`src/rtl/dvi_pkg.sv`:
```
// Constants and types shared by the pixel feeder and the DVI output stage.
package dvi_pkg;

  localparam int PIX_W  = 32;
  localparam int WORD_W = 64;

  typedef logic [PIX_W-1:0]  dvi_pix_t;
  typedef logic [WORD_W-1:0] dvi_word_t;

  // The earlier pixel of a pair occupies the low half of the word.
  function automatic dvi_word_t pack_pair(input dvi_pix_t first, input dvi_pix_t second);
    return {second, first};
  endfunction

endpackage

```
`src/rtl/dvi_pixel_feeder_if.sv`:
```
// Renderer/DVI-facing signal bundle of the pixel feeder.
interface dvi_pixel_feeder_if #(
  parameter int DEPTH = 16
);
  import dvi_pkg::*;

  localparam int LVL_W = $clog2(DEPTH) + 1;

  logic             frame_start;
  logic             pix_valid;
  dvi_pix_t         pix_data;
  logic             request;
  dvi_word_t        data;
  logic             fill_req;
  logic [LVL_W-1:0] level;
  logic             overflow;
  logic             underflow;

  modport master (
    output frame_start, pix_valid, pix_data, request,
    input  data, fill_req, level, overflow, underflow
  );

  modport slave (
    input  frame_start, pix_valid, pix_data, request,
    output data, fill_req, level, overflow, underflow
  );

endinterface

```
`src/rtl/dvi_fifo_mem.sv`:
```
// DEPTH x 64 simple dual-port RAM: synchronous write, registered read with enable.
module dvi_fifo_mem
  import dvi_pkg::*;
#(
  parameter int DEPTH = 16,
  localparam int AW   = $clog2(DEPTH)
) (
  input  logic          clock,
  input  logic          reset,
  input  logic          i_wr_en,
  input  logic [AW-1:0] i_wr_addr,
  input  dvi_word_t     i_wr_data,
  input  logic          i_rd_en,
  input  logic [AW-1:0] i_rd_addr,
  output dvi_word_t     o_rd_data
);

  dvi_word_t r_mem [DEPTH];
  dvi_word_t r_rd_data;

  // NOTE: the array has no reset so it maps onto block RAM; only the output register is reset.
  always_ff @(posedge clock) begin
    if (i_wr_en) r_mem[i_wr_addr] <= i_wr_data;
  end

  // A read of the address being written returns the old contents (read-before-write).
  always_ff @(posedge clock or posedge reset) begin
    if (reset)        r_rd_data <= '0;
    else if (i_rd_en) r_rd_data <= r_mem[i_rd_addr];
  end

  assign o_rd_data = r_rd_data;

endmodule

```
`src/rtl/dvi_pixel_feeder.sv`:
```
// Packs renderer pixel pairs into 64-bit words, buffers them and pops one per DVI request.
module dvi_pixel_feeder
  import dvi_pkg::*;
#(
  parameter int DEPTH     = 16,
  parameter int LOW_WATER = 4
) (
  input logic               clock,
  input logic               reset,
  dvi_pixel_feeder_if.slave bus
);

  localparam int AW = $clog2(DEPTH);
  localparam int LW = AW + 1;

  logic          r_half;
  dvi_pix_t      r_low_hold;
  logic [AW-1:0] r_wr_ptr;
  logic [AW-1:0] r_rd_ptr;
  logic [LW-1:0] r_level;
  logic          r_overflow;
  logic          r_underflow;

  logic          w_pair;
  logic          w_empty;
  logic          w_full;
  logic          w_pop;
  logic          w_push;
  dvi_word_t     w_word;
  dvi_word_t     w_rd_data;

  // frame_start suppresses both sides: a pixel that cycle starts a new pair, a request is ignored.
  assign w_pair  = bus.pix_valid && r_half && !bus.frame_start;
  assign w_empty = (r_level == '0);
  assign w_full  = (r_level == LW'(DEPTH));
  assign w_pop   = bus.request && !w_empty && !bus.frame_start;
  assign w_push  = w_pair && (!w_full || w_pop);
  assign w_word  = pack_pair(r_low_hold, bus.pix_data);

  // NOTE: all state uses non-blocking assignments so every register samples pre-edge values.
  always_ff @(posedge clock or posedge reset) begin
    if (reset) begin
      r_half     <= 1'b0;
      r_low_hold <= '0;
    end else if (bus.frame_start) begin
      r_half <= bus.pix_valid;
      if (bus.pix_valid) r_low_hold <= bus.pix_data;
    end else if (bus.pix_valid) begin
      r_half <= !r_half;
      if (!r_half) r_low_hold <= bus.pix_data;
    end
  end

  always_ff @(posedge clock or posedge reset) begin
    if (reset) begin
      r_wr_ptr <= '0;
      r_rd_ptr <= '0;
      r_level  <= '0;
    end else if (bus.frame_start) begin
      r_wr_ptr <= '0;
      r_rd_ptr <= '0;
      r_level  <= '0;
    end else begin
      r_wr_ptr <= r_wr_ptr + AW'(w_push);
      r_rd_ptr <= r_rd_ptr + AW'(w_pop);
      case ({w_push, w_pop})
        2'b10:   r_level <= r_level + LW'(1);
        2'b01:   r_level <= r_level - LW'(1);
        default: r_level <= r_level;
      endcase
    end
  end

  always_ff @(posedge clock or posedge reset) begin
    if (reset) begin
      r_overflow  <= 1'b0;
      r_underflow <= 1'b0;
    end else if (bus.frame_start) begin
      r_overflow  <= 1'b0;
      r_underflow <= 1'b0;
    end else begin
      if (w_pair && w_full && !w_pop) r_overflow  <= 1'b1;
      if (bus.request && w_empty)     r_underflow <= 1'b1;
    end
  end

  dvi_fifo_mem #(
    .DEPTH(DEPTH)
  ) u_mem (
    .clock     (clock),
    .reset     (reset),
    .i_wr_en   (w_push),
    .i_wr_addr (r_wr_ptr),
    .i_wr_data (w_word),
    .i_rd_en   (w_pop),
    .i_rd_addr (r_rd_ptr),
    .o_rd_data (w_rd_data)
  );

  assign bus.data      = w_rd_data;
  assign bus.level     = r_level;
  assign bus.fill_req  = (r_level <= LW'(LOW_WATER));
  assign bus.overflow  = r_overflow;
  assign bus.underflow = r_underflow;

endmodule

```
`src/flat_wrapper.sv`:
```
// flat-port wrapper written by rule: the top's interface ports become plain ports
module dvi_pixel_feeder_flat import dvi_pkg::*;
#(
  parameter int DEPTH     = 16,
  parameter int LOW_WATER = 4
)
  (clock, reset, bus_frame_start, bus_pix_valid, bus_pix_data, bus_request, bus_data, bus_fill_req, bus_level, bus_overflow, bus_underflow);
  dvi_pixel_feeder_if #(.DEPTH(DEPTH)) bus_i ();
  input logic clock;
  input logic reset;
  input wire logic [$bits(bus_i.frame_start)-1:0] bus_frame_start;
  input wire logic [$bits(bus_i.pix_valid)-1:0] bus_pix_valid;
  input wire logic [$bits(bus_i.pix_data)-1:0] bus_pix_data;
  input wire logic [$bits(bus_i.request)-1:0] bus_request;
  output wire logic [$bits(bus_i.data)-1:0] bus_data;
  output wire logic [$bits(bus_i.fill_req)-1:0] bus_fill_req;
  output wire logic [$bits(bus_i.level)-1:0] bus_level;
  output wire logic [$bits(bus_i.overflow)-1:0] bus_overflow;
  output wire logic [$bits(bus_i.underflow)-1:0] bus_underflow;
  assign bus_i.frame_start = bus_frame_start;
  assign bus_i.pix_valid = bus_pix_valid;
  assign bus_i.pix_data = bus_pix_data;
  assign bus_i.request = bus_request;
  assign bus_data = bus_i.data;
  assign bus_fill_req = bus_i.fill_req;
  assign bus_level = bus_i.level;
  assign bus_overflow = bus_i.overflow;
  assign bus_underflow = bus_i.underflow;
  dvi_pixel_feeder #(.DEPTH(DEPTH), .LOW_WATER(LOW_WATER)) u_core (.clock(clock), .reset(reset), .bus(bus_i));
endmodule
```
`config.mk`:
```
export PLATFORM = ihp-sg13g2
export DESIGN_NAME = dvi_pixel_feeder_flat
export DESIGN_NICKNAME = d
export VERILOG_FILES = /design/src/rtl/dvi_pkg.sv /design/src/rtl/dvi_pixel_feeder_if.sv /design/src/rtl/dvi_fifo_mem.sv /design/src/rtl/dvi_pixel_feeder.sv /design/src/flat_wrapper.sv
export SDC_FILE = /design/constraint.sdc
export NUM_CORES = 1
export LEC_CHECK = 0
export ABC_AREA = 0
export CORE_UTILIZATION = 50
export DETAILED_ROUTE_END_ITERATION = 10
export DONT_BUFFER_PORTS = 1
export PLACE_DENSITY = 0.68
export SLEW_MARGIN = 20
export SYNTH_ARGS = -nofsm -noshare
export SYNTH_HDL_FRONTEND = slang
export SYNTH_SLANG_ARGS = --single-unit
```
`constraint.sdc`:
```
create_clock -name clock -period 4.06 [get_ports clock]
set_input_delay 1.015 -clock clock [delete_from_list [all_inputs] [get_ports clock]]
set_output_delay 1.015 -clock clock [all_outputs]
set_load 0.02 [all_outputs]
```
### Yosys cells after proc, flatten, opt, wreduce, memory -nomap -nowiden

Memory sizes are Yosys's and may differ from the RTL's. A register that Yosys moved wholly into a read port is not among the register bits.
Cells that the tools add are included.

* divide/modulo/power cells: 0
* eq/ne operators: 4
* order comparisons: 1
* multipliers: 0
* shift-type cells: 0
* add/subtract/negate cells: 4
* reductions and logical operators: 20
* multiplexer cells: 16
* bitwise logic cells: 0

Operator list (number)
* $mux W32: 4
* $pmux W5 S2: 1
* $add A4 B1 Y4: 2
* $logic_and A1 B1 Y1: 8
* $mux W1: 8
* $mux W4: 2
* $reduce_bool A2 Y1: 3
* $add A5 B1 Y5 const B: 1
* $eq A5 B5 Y1 const B: 1
* $le A5 B3 Y1 const B: 1
* $logic_not A1 Y1: 5
* $logic_not A5 Y1: 1
* $mux W5: 1
* $sub A5 B1 Y5 const B: 1
* $reduce_bool A3 Y1: 1
* $eq A2 B1 Y1 const B: 1
* $eq A2 B2 Y1 const B: 1
* $ne A2 B2 Y1 const B: 1
* $reduce_and A2 Y1: 1
* $logic_or A1 B1 Y1: 1

* input port bits: 37
* memory bits (read-only): 0
* memory bits (writable): 1024
* memories kept: 1
* latch bits: 0
* output and inout bits: 72
* flip-flop bits (word level): 48

Memory list
* u_core.u_mem.r_mem: words 16, width 64, rd ports 1, clocked after memory_dff 1, wr ports 1, line dvi_fifo_mem.sv:18 `dvi_word_t r_mem [DEPTH];`

### Longest topological paths before layout

Gate-level depths: netlist of the first run.

* depth in word-level cells: 9
* gate-level depth with buffers: 12
* mapped depth without buffers: 5

### Cells and area by module

A second synthesis of the first run with hierarchy kept.

* cell total of the unflattened synthesis: 3857
* area total of the unflattened synthesis: 96816.2 um2

By module, submodules not included
* dvi_fifo_mem: area an instance 92795.5 um2, cells an instance 3673, times used 1
* dvi_pixel_feeder: area an instance 4020.7 um2, cells an instance 184, times used 1

### Least setup slack after synthesis of the first run

Ideal clock, no wire load.

* kind: input-to-reg
* from: input port bus_frame_start
* to: memory u_core.u_mem.r_mem[13][13] (netlist name)
* required time: 3.942 ns
* path buffers: 6
* setup time: 0.118 ns
* cell stages on the path: 11
* setup slack: 1.830 ns
* arrival time: 2.112 ns
* path through: buf_16 > nand2b_1 > buf_4 > and3_2 > buf_4 > nor4_2 > nand3_1 > buf_4 > buf_16 > buf_16 > mux2_1

* cells in the longest elaborated chain, start to end: 6
* elaborated cells on any way between the ends: 7
* those cells by class: mux: 2; reduce/logical: 5

RTL lines
* start, declared: line flat_wrapper.sv:11 `input wire logic [$bits(bus_i.frame_start)-1:0] bus_frame_start;`
* $logic_not A1 Y1 (*): line dvi_pixel_feeder.sv:33, dvi_pixel_feeder.sv:36
* $logic_and A1 B1 Y1: line dvi_pixel_feeder.sv:36 `assign w_pop = bus.request && !w_empty && !bus.frame_start;`
* $logic_or A1 B1 Y1: line dvi_pixel_feeder.sv:37 `assign w_push = w_pair && (!w_full || w_pop);`
* $logic_and A1 B1 Y1 (*): line dvi_pixel_feeder.sv:37
* $mux W1 (*): line dvi_fifo_mem.sv:23 `if (i_wr_en) r_mem[i_wr_addr] <= i_wr_data;`
* $mux W1 (not written as such) (*): line dvi_fifo_mem.sv:23
* end, declared: line dvi_fifo_mem.sv:18

Every way passes the cells marked *; elsewhere a longest branch is shown, timed or not.

### Final worst setup path of the first run

* from: input port bus_frame_start
* to: memory u_core.u_mem.r_mem[14][23] (netlist name)

The elaborated chain is that of the path after synthesis.

==> results of run 1 <==
synth_stat cells:
master / instances
dfrbpq_1: 1136
mux2_1: 1123
mux4_1: 320
buf_1: 189
buf_8: 79
buf_2: 48
buf_4: 32
nand2_1: 13
inv_1: 12
nand3_1: 11
nor2_1: 11
a21oi_1: 7
buf_16: 7
o21ai_1: 6
nand2_2: 5
nor3_1: 4
and2_1: 3
nand2b_1: 3
nor4_2: 3
xnor2_1: 3
xor2_1: 3
a21o_1: 2
and3_1: 2
and4_1: 2
nand4_1: 2
nor2b_1: 2
nor4_1: 2
or4_1: 2
a221oi_1: 1
a22oi_1: 1
and3_2: 1
nand3b_1: 1
nor2_2: 1
or3_1: 1
tiehi: 1
worst reg2reg max path: cells and delay by family, from the launching register on:
| family | cells | stage delay (ps) |
|---|---|---|
| simple gates | 4 | 1150 |
| flops | 1 | 370 |
| mux | 1 | 160 |
| buf+inv | 3 | 720 |
state kept, by name, summed over array words and instances (netlist names):
name / flops
u_core.bus.level: 5
u_core.r_low_hold: 32
u_core.r_wr_ptr: 4
u_core.bus.underflow: 1
u_core.u_mem.r_mem: 1024
u_core.r_rd_ptr: 4
u_core.u_mem.o_rd_data: 64
u_core.bus.overflow: 1
u_core.r_half: 1
power by group:
group | internal, mW | switching, mW | total, mW
logic | 1.34 | 0.918 | 2.26
clock network | 7.34 | 3.50 | 10.8
registers | 16.4 | 0.624 | 17.0
routing by layer:
metal   vias up  GRT usage (%)  share of wire (%)
Metal2    12490          23.03                 53
Metal1    14060              -                  -
Metal5        -              0              0.034
Metal4        8              0               0.67
Metal3      161          16.92                 47
final cells by class:
cell class	count	area [um2]
multi-input cells	1535	33500
flip-flops and latches	1136	55650
diodes	47	255.8
inverters	12	65.32
repair buffers	397	2979
fillers	8581	77180
tie cells	1024	7432
clock buffers	205	9299
worst paths after layout:
check,from,cells after the start,end
max,bus_frame_start,7,u_core.u_mem.r_mem[14][23]
min,u_core.u_mem.r_mem[1][27],1,u_core.u_mem.r_mem[1][27]
max reg2reg,u_core.bus.level[0],8,u_core.u_mem.r_mem[14][23]
min reg2reg,u_core.u_mem.r_mem[1][27],1,u_core.u_mem.r_mem[1][27]
max in group asynchronous,reset,5,u_core.u_mem.o_rd_data[39]
min in group asynchronous,reset,1,u_core.bus.level[0]
per-stage QoR:
stage	area (um2)	util, %	hold slack, ps	instances
final	109200	58.59	312.8	4356
after global routing	109200	58.59	320.6	4356
after CTS	108900	58.45	316.8	4309
after detailed placement	99630	53.46	309.2	4104
after global placement	99630	53.46	308.0	4104
after floorplan	101100	-	298.6	4062
logic make-up after synthesis:
group	count (synthesis)
buffers and inverters	367
and+or+nand+nor	69
DFF	1136
xor gates and xnor gates	6
AOI/OAI and AO/OA	17
muxes	1443
other	1
==> metrics.cfg, run 1 <==
[detailed_routing]
wire_per_inst_um = 38.66
wl_metal4_um = 1130
drt_pass1_iterations = 5
drtAntennaViolNets = 0
vias = 26720
vias_per_cell = 6.133
drt-metal2-wl_um = 88820
drcViolationCount = 0
dr_wl_metal3_um = 78400
wirelength_um = 168400
drt_iter0_drc = 1053

[global_route]
antenna_found_initial = 3
globalRouteTotalUtil_pct = 9.873
grt_pass1_wl_um = 245800
grt_overflow = 0
grt_max_degree = 18
grt_pass1_vias = 29850

[worst_setup_path]
cp_top_family = simple AND/OR/NAND/NOR gates
critical_path_required_ps = 4350
path_cells = nand2b_1 -> nand3_1 -> and4_1 -> nand3_1 -> buf_2 -> buf_2 -> mux2_1
crit_arrival_ps = 2910
setup.worst_path.end_class = register
cpPeakStageDelay_ps = 650
path_buf_inv = 2
critPathMaxFanout = 17
critPathSlowestCell = nand3_1
startpoint_type = input pin
worstSetupPathType = input pin to register
r2r_slack_ps = 1530

[logic_synthesis]
yosysWarnings = 1
synthCells = 3039
yosys.area_share.simple_pct = 0.7244
ys_types = 35
ys_seq_area_share_pct = 59.41
synth_area_um2 = 93680
avgSynthCellArea_um2 = 30.83
ys_ff_latch = 1136
post-synth-top-area-cell = dfrbpq_1
synth.area.top_cells = dfrbpq_1 59%, mux2_1 22%, mux4_1 13%
yosysTopAreaCellShare_pct = 59.41
synth-xor-area-share_pct = 0.09297
synth_comb_area_leader = multiplexers
muxShareOfSynthArea_pct = 34.77
synth-compound-area-share_pct = 0.1801

[outcome]
status = complete, but fails checks
violations = fanout limit

[place]
hpwlAfterDp_um = 123100
io_buffers = 0
place_congestion = 0.4569
pre_cts_slack_ps = 986.0

[clocking]
cts_tree = built
insertion_delay_ps = 410
cts-hold-fix-buffers = 0
cts.path.max_buffers = 4
cts_num_sinks = 1136
cts_resized = 0
postCtsSetupRepairBufs = 0
path_clk_slew_ps = 20
htree_levels = 5
clock-root-buffer = buf_16
cts-buffers-inserted = 191

[timing]
report.final.slew_viol_count = 0
drv_fanout = 1
timing.final.crit_period_ps = 2623
finalHoldViolCount = 0
maxSlewHeadroom_pct = 68.32
finClkSkew_ps = 14.74
setup_total_negative_slack_ps = 0
rsz0062_at_grt = false
setup_viol = 0
tightest_slew_ps = 794.3
finalCritPeriodShare_pct = 64.61
timing.final.ws_setup_ps = 1437
clock.fmax_mhz = 381.2

[floorplan]
start_util_pct = 50.27
std_cell_rows = 114
taps = 0
die_area_um2 = 218900
core_area_um2 = 186400
die_w_um = 467.9
num_io_pins = 109
fp.dieH_um = 467.9

[layout]
nets = 4334
drive_above_1_share_pct = 5.848
area_delta_synth_final_pct = 16.55
final_common_cell = dfrbpq_1
final_cell_mix = 1136 x dfrbpq_1, 1123 x mux2_1, 1024 x tiehi

[pwr]
total_leakage_power_nw = 5652
peakVddDrop_uv = 4856
p_total_mw = 30.15
p_per_area_nw_per_um2 = 276.1

[flow_run]
drv_cap = 0

[worst_hold_path]
hold_path.class = register to register

Power figures use the tool's default switching activity.
==> run 2, diff against run 1 <==
==> constraint.sdc (replaced) <==
create_clock -name clock -period 2.5 [get_ports clock]
set_input_delay 0.625 -clock clock [delete_from_list [all_inputs] [get_ports clock]]
set_output_delay 0.625 -clock clock [all_outputs]
set_load 0.02 [all_outputs]
==> metrics.cfg, run 2 (synthesis results as in run 1) <==
[layout]
largest_reg_flops = 1024
final_cell_mix = 1136 x dfrbpq_1, 1123 x mux2_1, 1024 x tiehi
nFillCells = 8482
drive_above_1_share_pct = 8.689
regMostFlops = u_core.u_mem.r_mem
nets = 4364
regArea_um2 = 55650
multi_input_area_um2 = 33500
final_common_cell = dfrbpq_1
postLayoutCellArea_um2 = 110000
area_delta_synth_final_pct = 17.40

[timing]
setup_total_negative_slack_ps = 0
rsz0062_at_grt = false
clock.fmax_mhz = 472.6
tightest_slew_ps = 488.7
report.final.slew_viol_count = 0
setup_viol = 0
finClkSkew_ps = 19.30
drv_fanout = 1
fin_hold_ws_ps = 275.9
timing.final.crit_period_ps = 2116
finalHoldViolCount = 0
maxSlewHeadroom_pct = 80.51
timing.final.ws_setup_ps = 384.0
finalCritPeriodShare_pct = 84.64

[pwr]
internal_power_mw = 40.78
peakVddDrop_uv = 11870
p_per_area_nw_per_um2 = 446.2
netSwitchingPower_mw = 8.290
clock_power_share_pct = 36.0
p_comb_share_pct = 7.7
total_leakage_power_nw = 5632
switching_share_pct = 16.89
p_seq_share_pct = 56.3

[worst_setup_path]
startpoint_type = register
critical_path_required_ps = 2790
setup.worst_path.end_class = register
reg2reg_depth = 8
crit_start = u_core.bus.level[2]
critPathMaxFanout = 8
r2r_start = u_core.bus.level[2]
worstSetupPathType = register to register
r2r_slack_ps = 380
crit_arrival_ps = 2400
r2r_end = u_core.u_mem.r_mem[13][33]

[clocking]
cts-hold-fix-buffers = 0
cts-buffers-inserted = 191
path_clk_slew_ps = 20
cts_resized = 0
cts_num_sinks = 1136
htree_levels = 5
insertion_delay_ps = 430
cts.path.max_buffers = 4
postCtsSetupRepairBufs = 0
clock-root-buffer = buf_16
cts_tree = built

[detailed_routing]
drtAntennaViolNets = 0
vias = 26940
drcViolationCount = 0
drt_pass1_iterations = 5
wirelength_um = 170900
wire_per_inst_um = 39.21
drt_iter0_drc = 1078
vias_per_cell = 6.182

[place]
pre_cts_slack_ps = 203.1
io_buffers = 0
place_congestion = 0.4597
dpl_cell_area_um2 = 100600
hpwlAfterDp_um = 125800

[floorplan]
taps = 0
start_util_pct = 50.27
die_area_um2 = 218900
core_area_um2 = 186400
std_cell_rows = 114
fp.dieH_um = 467.9
num_io_pins = 109
die_w_um = 467.9

[global_route]
grt_max_degree = 18
grt_overflow = 0
grt_pass1_vias = 30070
grt_pass1_wl_um = 248300
antenna_found_initial = 2
globalRouteTotalUtil_pct = 10.02

[flow_run]
drv_cap = 0

[worst_hold_path]
hold_path.class = input pin to register
hp-start = bus_frame_start
whs_endpoint = u_core.r_rd_ptr[1]
hold_depth = 1

[outcome]
violations = fanout limit
status = complete, but fails checks

[run 2: cell types whose count changed in the layout (fill, tap and decap cells not counted), sizes merged]
cell and change:
antennanp -28, buf +30
[run 2: layout make-up]
cell class | instances | area share [%]
Multi-Input combinational cell | 1535 | 30.46
Tie cell | 1024 | 6.758
Sequential cell | 1136 | 50.60
Antenna cell | 19 | 0.09404
Inverter | 12 | 0.06104
Clock buffer | 205 | 8.455
Timing Repair Buffer | 427 | 3.567
[run 2: worst max path at each step]
stage / endpoint / slack [ps] / cells after the start
detailed placement: u_core.u_mem.r_mem[13][33] / 200 / 7
global route: u_core.u_mem.r_mem[13][33] / 210 / 8
global placement: u_core.u_mem.r_mem[6][51] / 260 / 7
floorplan: u_core.u_mem.r_mem[13][13] / 660 / 11
CTS: u_core.u_mem.r_mem[13][33] / 360 / 8
finish: u_core.u_mem.r_mem[13][33] / 380 / 8
[run 2: critical path, stage by stage, from the launching register on]
cell and delay [ps]:
dfrbpq_1 370, nor4_2 120, buf_1 150, and3_2 150, nor4_2 250, nand3_1 400, buf_4 220, buf_2 170
mux2_1 160
[run 2: per-stage QoR]
stage / power, mW / std cells / util, %
floorplan: 30.53 / 4062 / -
finish: 49.07 / 4358 / 59.01
global placement: 31.62 / 4134 / 53.97
CTS: 49.21 / 4339 / 58.96
detailed placement: 31.66 / 4134 / 53.97
global route: 50.28 / 4358 / 59.01
[run 2: power by group through the flow]
stage                     clock network [mW]  logic [mW]  registers [mW]
final                                   17.7        3.80            27.6
after global routing                    18.4        4.10            27.8
after CTS                               17.7        3.81            27.7
after detailed placement                   0        3.79            27.9
after global placement                     0        3.76            27.9
after floorplan                            0        3.08            27.5
[run 2: metal layers]
layer / track usage [%] / share of wire, % / wire length [um] / vias to the layer above
Metal2: 22.78 / 51 / 87960 / 12670
Metal4: 0.03988 / 0.63 / 1072 / 7
Metal3: 17.62 / 48 / 81810 / 154
Metal5: 0 / 0.026 / 44 / -
Metal1: - / - / - / 14110
==> run 3, diff against run 2 <==
--- a/config.mk
+++ b/config.mk
@@ -9,7 +9,7 @@
 export CORE_UTILIZATION = 50
 export DETAILED_ROUTE_END_ITERATION = 10
 export DONT_BUFFER_PORTS = 1
-export PLACE_DENSITY = 0.68
+export PLACE_DENSITY = 0.71
 export SLEW_MARGIN = 20
 export SYNTH_ARGS = -nofsm -noshare
 export SYNTH_HDL_FRONTEND = slang
==> constraint.sdc (replaced) <==
create_clock -name clock -period 1.9 [get_ports clock]
set_input_delay 0.475 -clock clock [delete_from_list [all_inputs] [get_ports clock]]
set_output_delay 0.475 -clock clock [all_outputs]
set_load 0.02 [all_outputs]
==> metrics.cfg, run 3 (synthesis results as in run 1) <==
[layout]
area_delta_synth_final_pct = 18.16
drive_above_1_share_pct = 10.12
final_cell_mix = 1136 x dfrbpq_1, 1123 x mux2_1, 1024 x tiehi
regMostFlops = u_core.u_mem.r_mem
insertedDiodeCount = 0
largest_reg_flops = 1024
nFillCells = 8385
fin_cells = 4379
nets = 4404
regArea_um2 = 55650
postLayoutCellArea_um2 = 110700
multi_input_area_um2 = 33500
final_common_cell = dfrbpq_1

[pwr]
p_per_area_nw_per_um2 = 582.9
peakVddDrop_uv = 7449
total_leakage_power_nw = 5622
p_total_mw = 64.53

[clocking]
cts.path.max_buffers = 4
cts_tree = built
path_clk_slew_ps = 30
postCtsSetupRepairBufs = 0
cts-hold-fix-buffers = 0
cts_num_sinks = 1136
htree_levels = 5
insertion_delay_ps = 420
clock-root-buffer = buf_16
cts_resized = 0
cts-buffers-inserted = 191

[floorplan]
num_io_pins = 109
start_util_pct = 50.27
fp.dieH_um = 467.9
std_cell_rows = 114
die_w_um = 467.9
core_area_um2 = 186400
die_area_um2 = 218900
taps = 0

[detailed_routing]
vias_per_cell = 6.179
drt_iter0_drc = 1243
dr_wl_metal3_um = 79520
highest_layer = Metal5
drt-metal2-wl_um = 88260
drt_pass1_iterations = 5
wirelength_um = 169500
drtAntennaViolNets = 0
vias = 27060
drcViolationCount = 0
wire_per_inst_um = 38.70
wl_metal4_um = 1583

[place]
hpwlAfterDp_um = 124600
place_congestion = 0.4561
io_buffers = 0
dpl_cell_area_um2 = 101400
pre_cts_slack_ps = -6.604
place_inst = 4174

[timing]
drv_fanout = 1
finalCritPeriodShare_pct = 89.97
timing.final.crit_period_ps = 1709
finalHoldViolCount = 0
setup_viol = 0
tightest_slew_ps = 541.5
setup_total_negative_slack_ps = 0
clock.fmax_mhz = 585.0
rsz0062_at_grt = false
report.final.slew_viol_count = 0
finClkSkew_ps = 14.79
maxSlewHeadroom_pct = 78.40
timing.final.ws_setup_ps = 190.6

[global_route]
globalRouteTotalUtil_pct = 9.964
grt_overflow = 0
grt_pass1_vias = 29920
antenna_found_initial = 4
grt_pass1_wl_um = 247500
grt_max_degree = 18

[worst_setup_path]
critPathMaxFanout = 8
setup.worst_path.end_class = register
worstSetupPathType = register to register
startpoint_type = register
critical_path_required_ps = 2190
crit_arrival_ps = 2000
reg2reg_depth = 7

[outcome]
status = complete, but fails checks
violations = fanout limit

[worst_hold_path]
hold_path.class = input pin to register
hold_depth = 1

[flow_run]
drv_cap = 0

run 3: metal layers:
layer	GRT usage, %	vias to the layer above
Metal5	0	-
Metal3	17.10	216
Metal2	23.21	12670
Metal1	-	14160
Metal4	0	14
run 3: path summary, 6_finish.rpt:
path,start,to,slack (ps)
worst min register to register,u_core.u_mem.r_mem[15][63],u_core.u_mem.r_mem[15][63],310
worst max register to register,u_core.bus.level[0],u_core.u_mem.r_mem[14][25],190
max in group asynchronous,reset,u_core.u_mem.o_rd_data[43],970
worst max-delay path,u_core.bus.level[0],u_core.u_mem.r_mem[14][25],190
min in group asynchronous,reset,u_core.r_low_hold[3],450
worst min-delay path,bus_frame_start,u_core.r_wr_ptr[0],120
run 3: metrics by stage:
step                hold slack, ps  util (%)
detailed placement           309.2     54.41
global placement             307.7     54.41
CTS                          37.88     59.40
global route                 13.12     59.40
floorplan                    298.6         -
finish                       121.4     59.40
run 3: worst max-delay path, cell delays in order, from the launching register on:
cell,delay (ps)
dfrbpq_1,180
nor4_2,210
nand3_1,180
and4_1,180
nand3_1,120
buf_4,190
buf_1,290
mux2_1,230
run 3: cell type report:
cell class,instances,area share [%]
Clock buffer,205,8.401
Inverter,12,0.06065
Multi-Input combinational cell,1535,30.27
Sequential cell,1136,50.28
Tie cell,1024,6.714
Timing Repair Buffer,467,4.283
run 3: power breakdown:
part	switching, mW	internal (mW)	total [mW]
clock	7.46	15.7	23.1
sequential	1.24	35.1	36.3
combinational	2.11	2.97	5.08
total	10.8	53.7	64.5
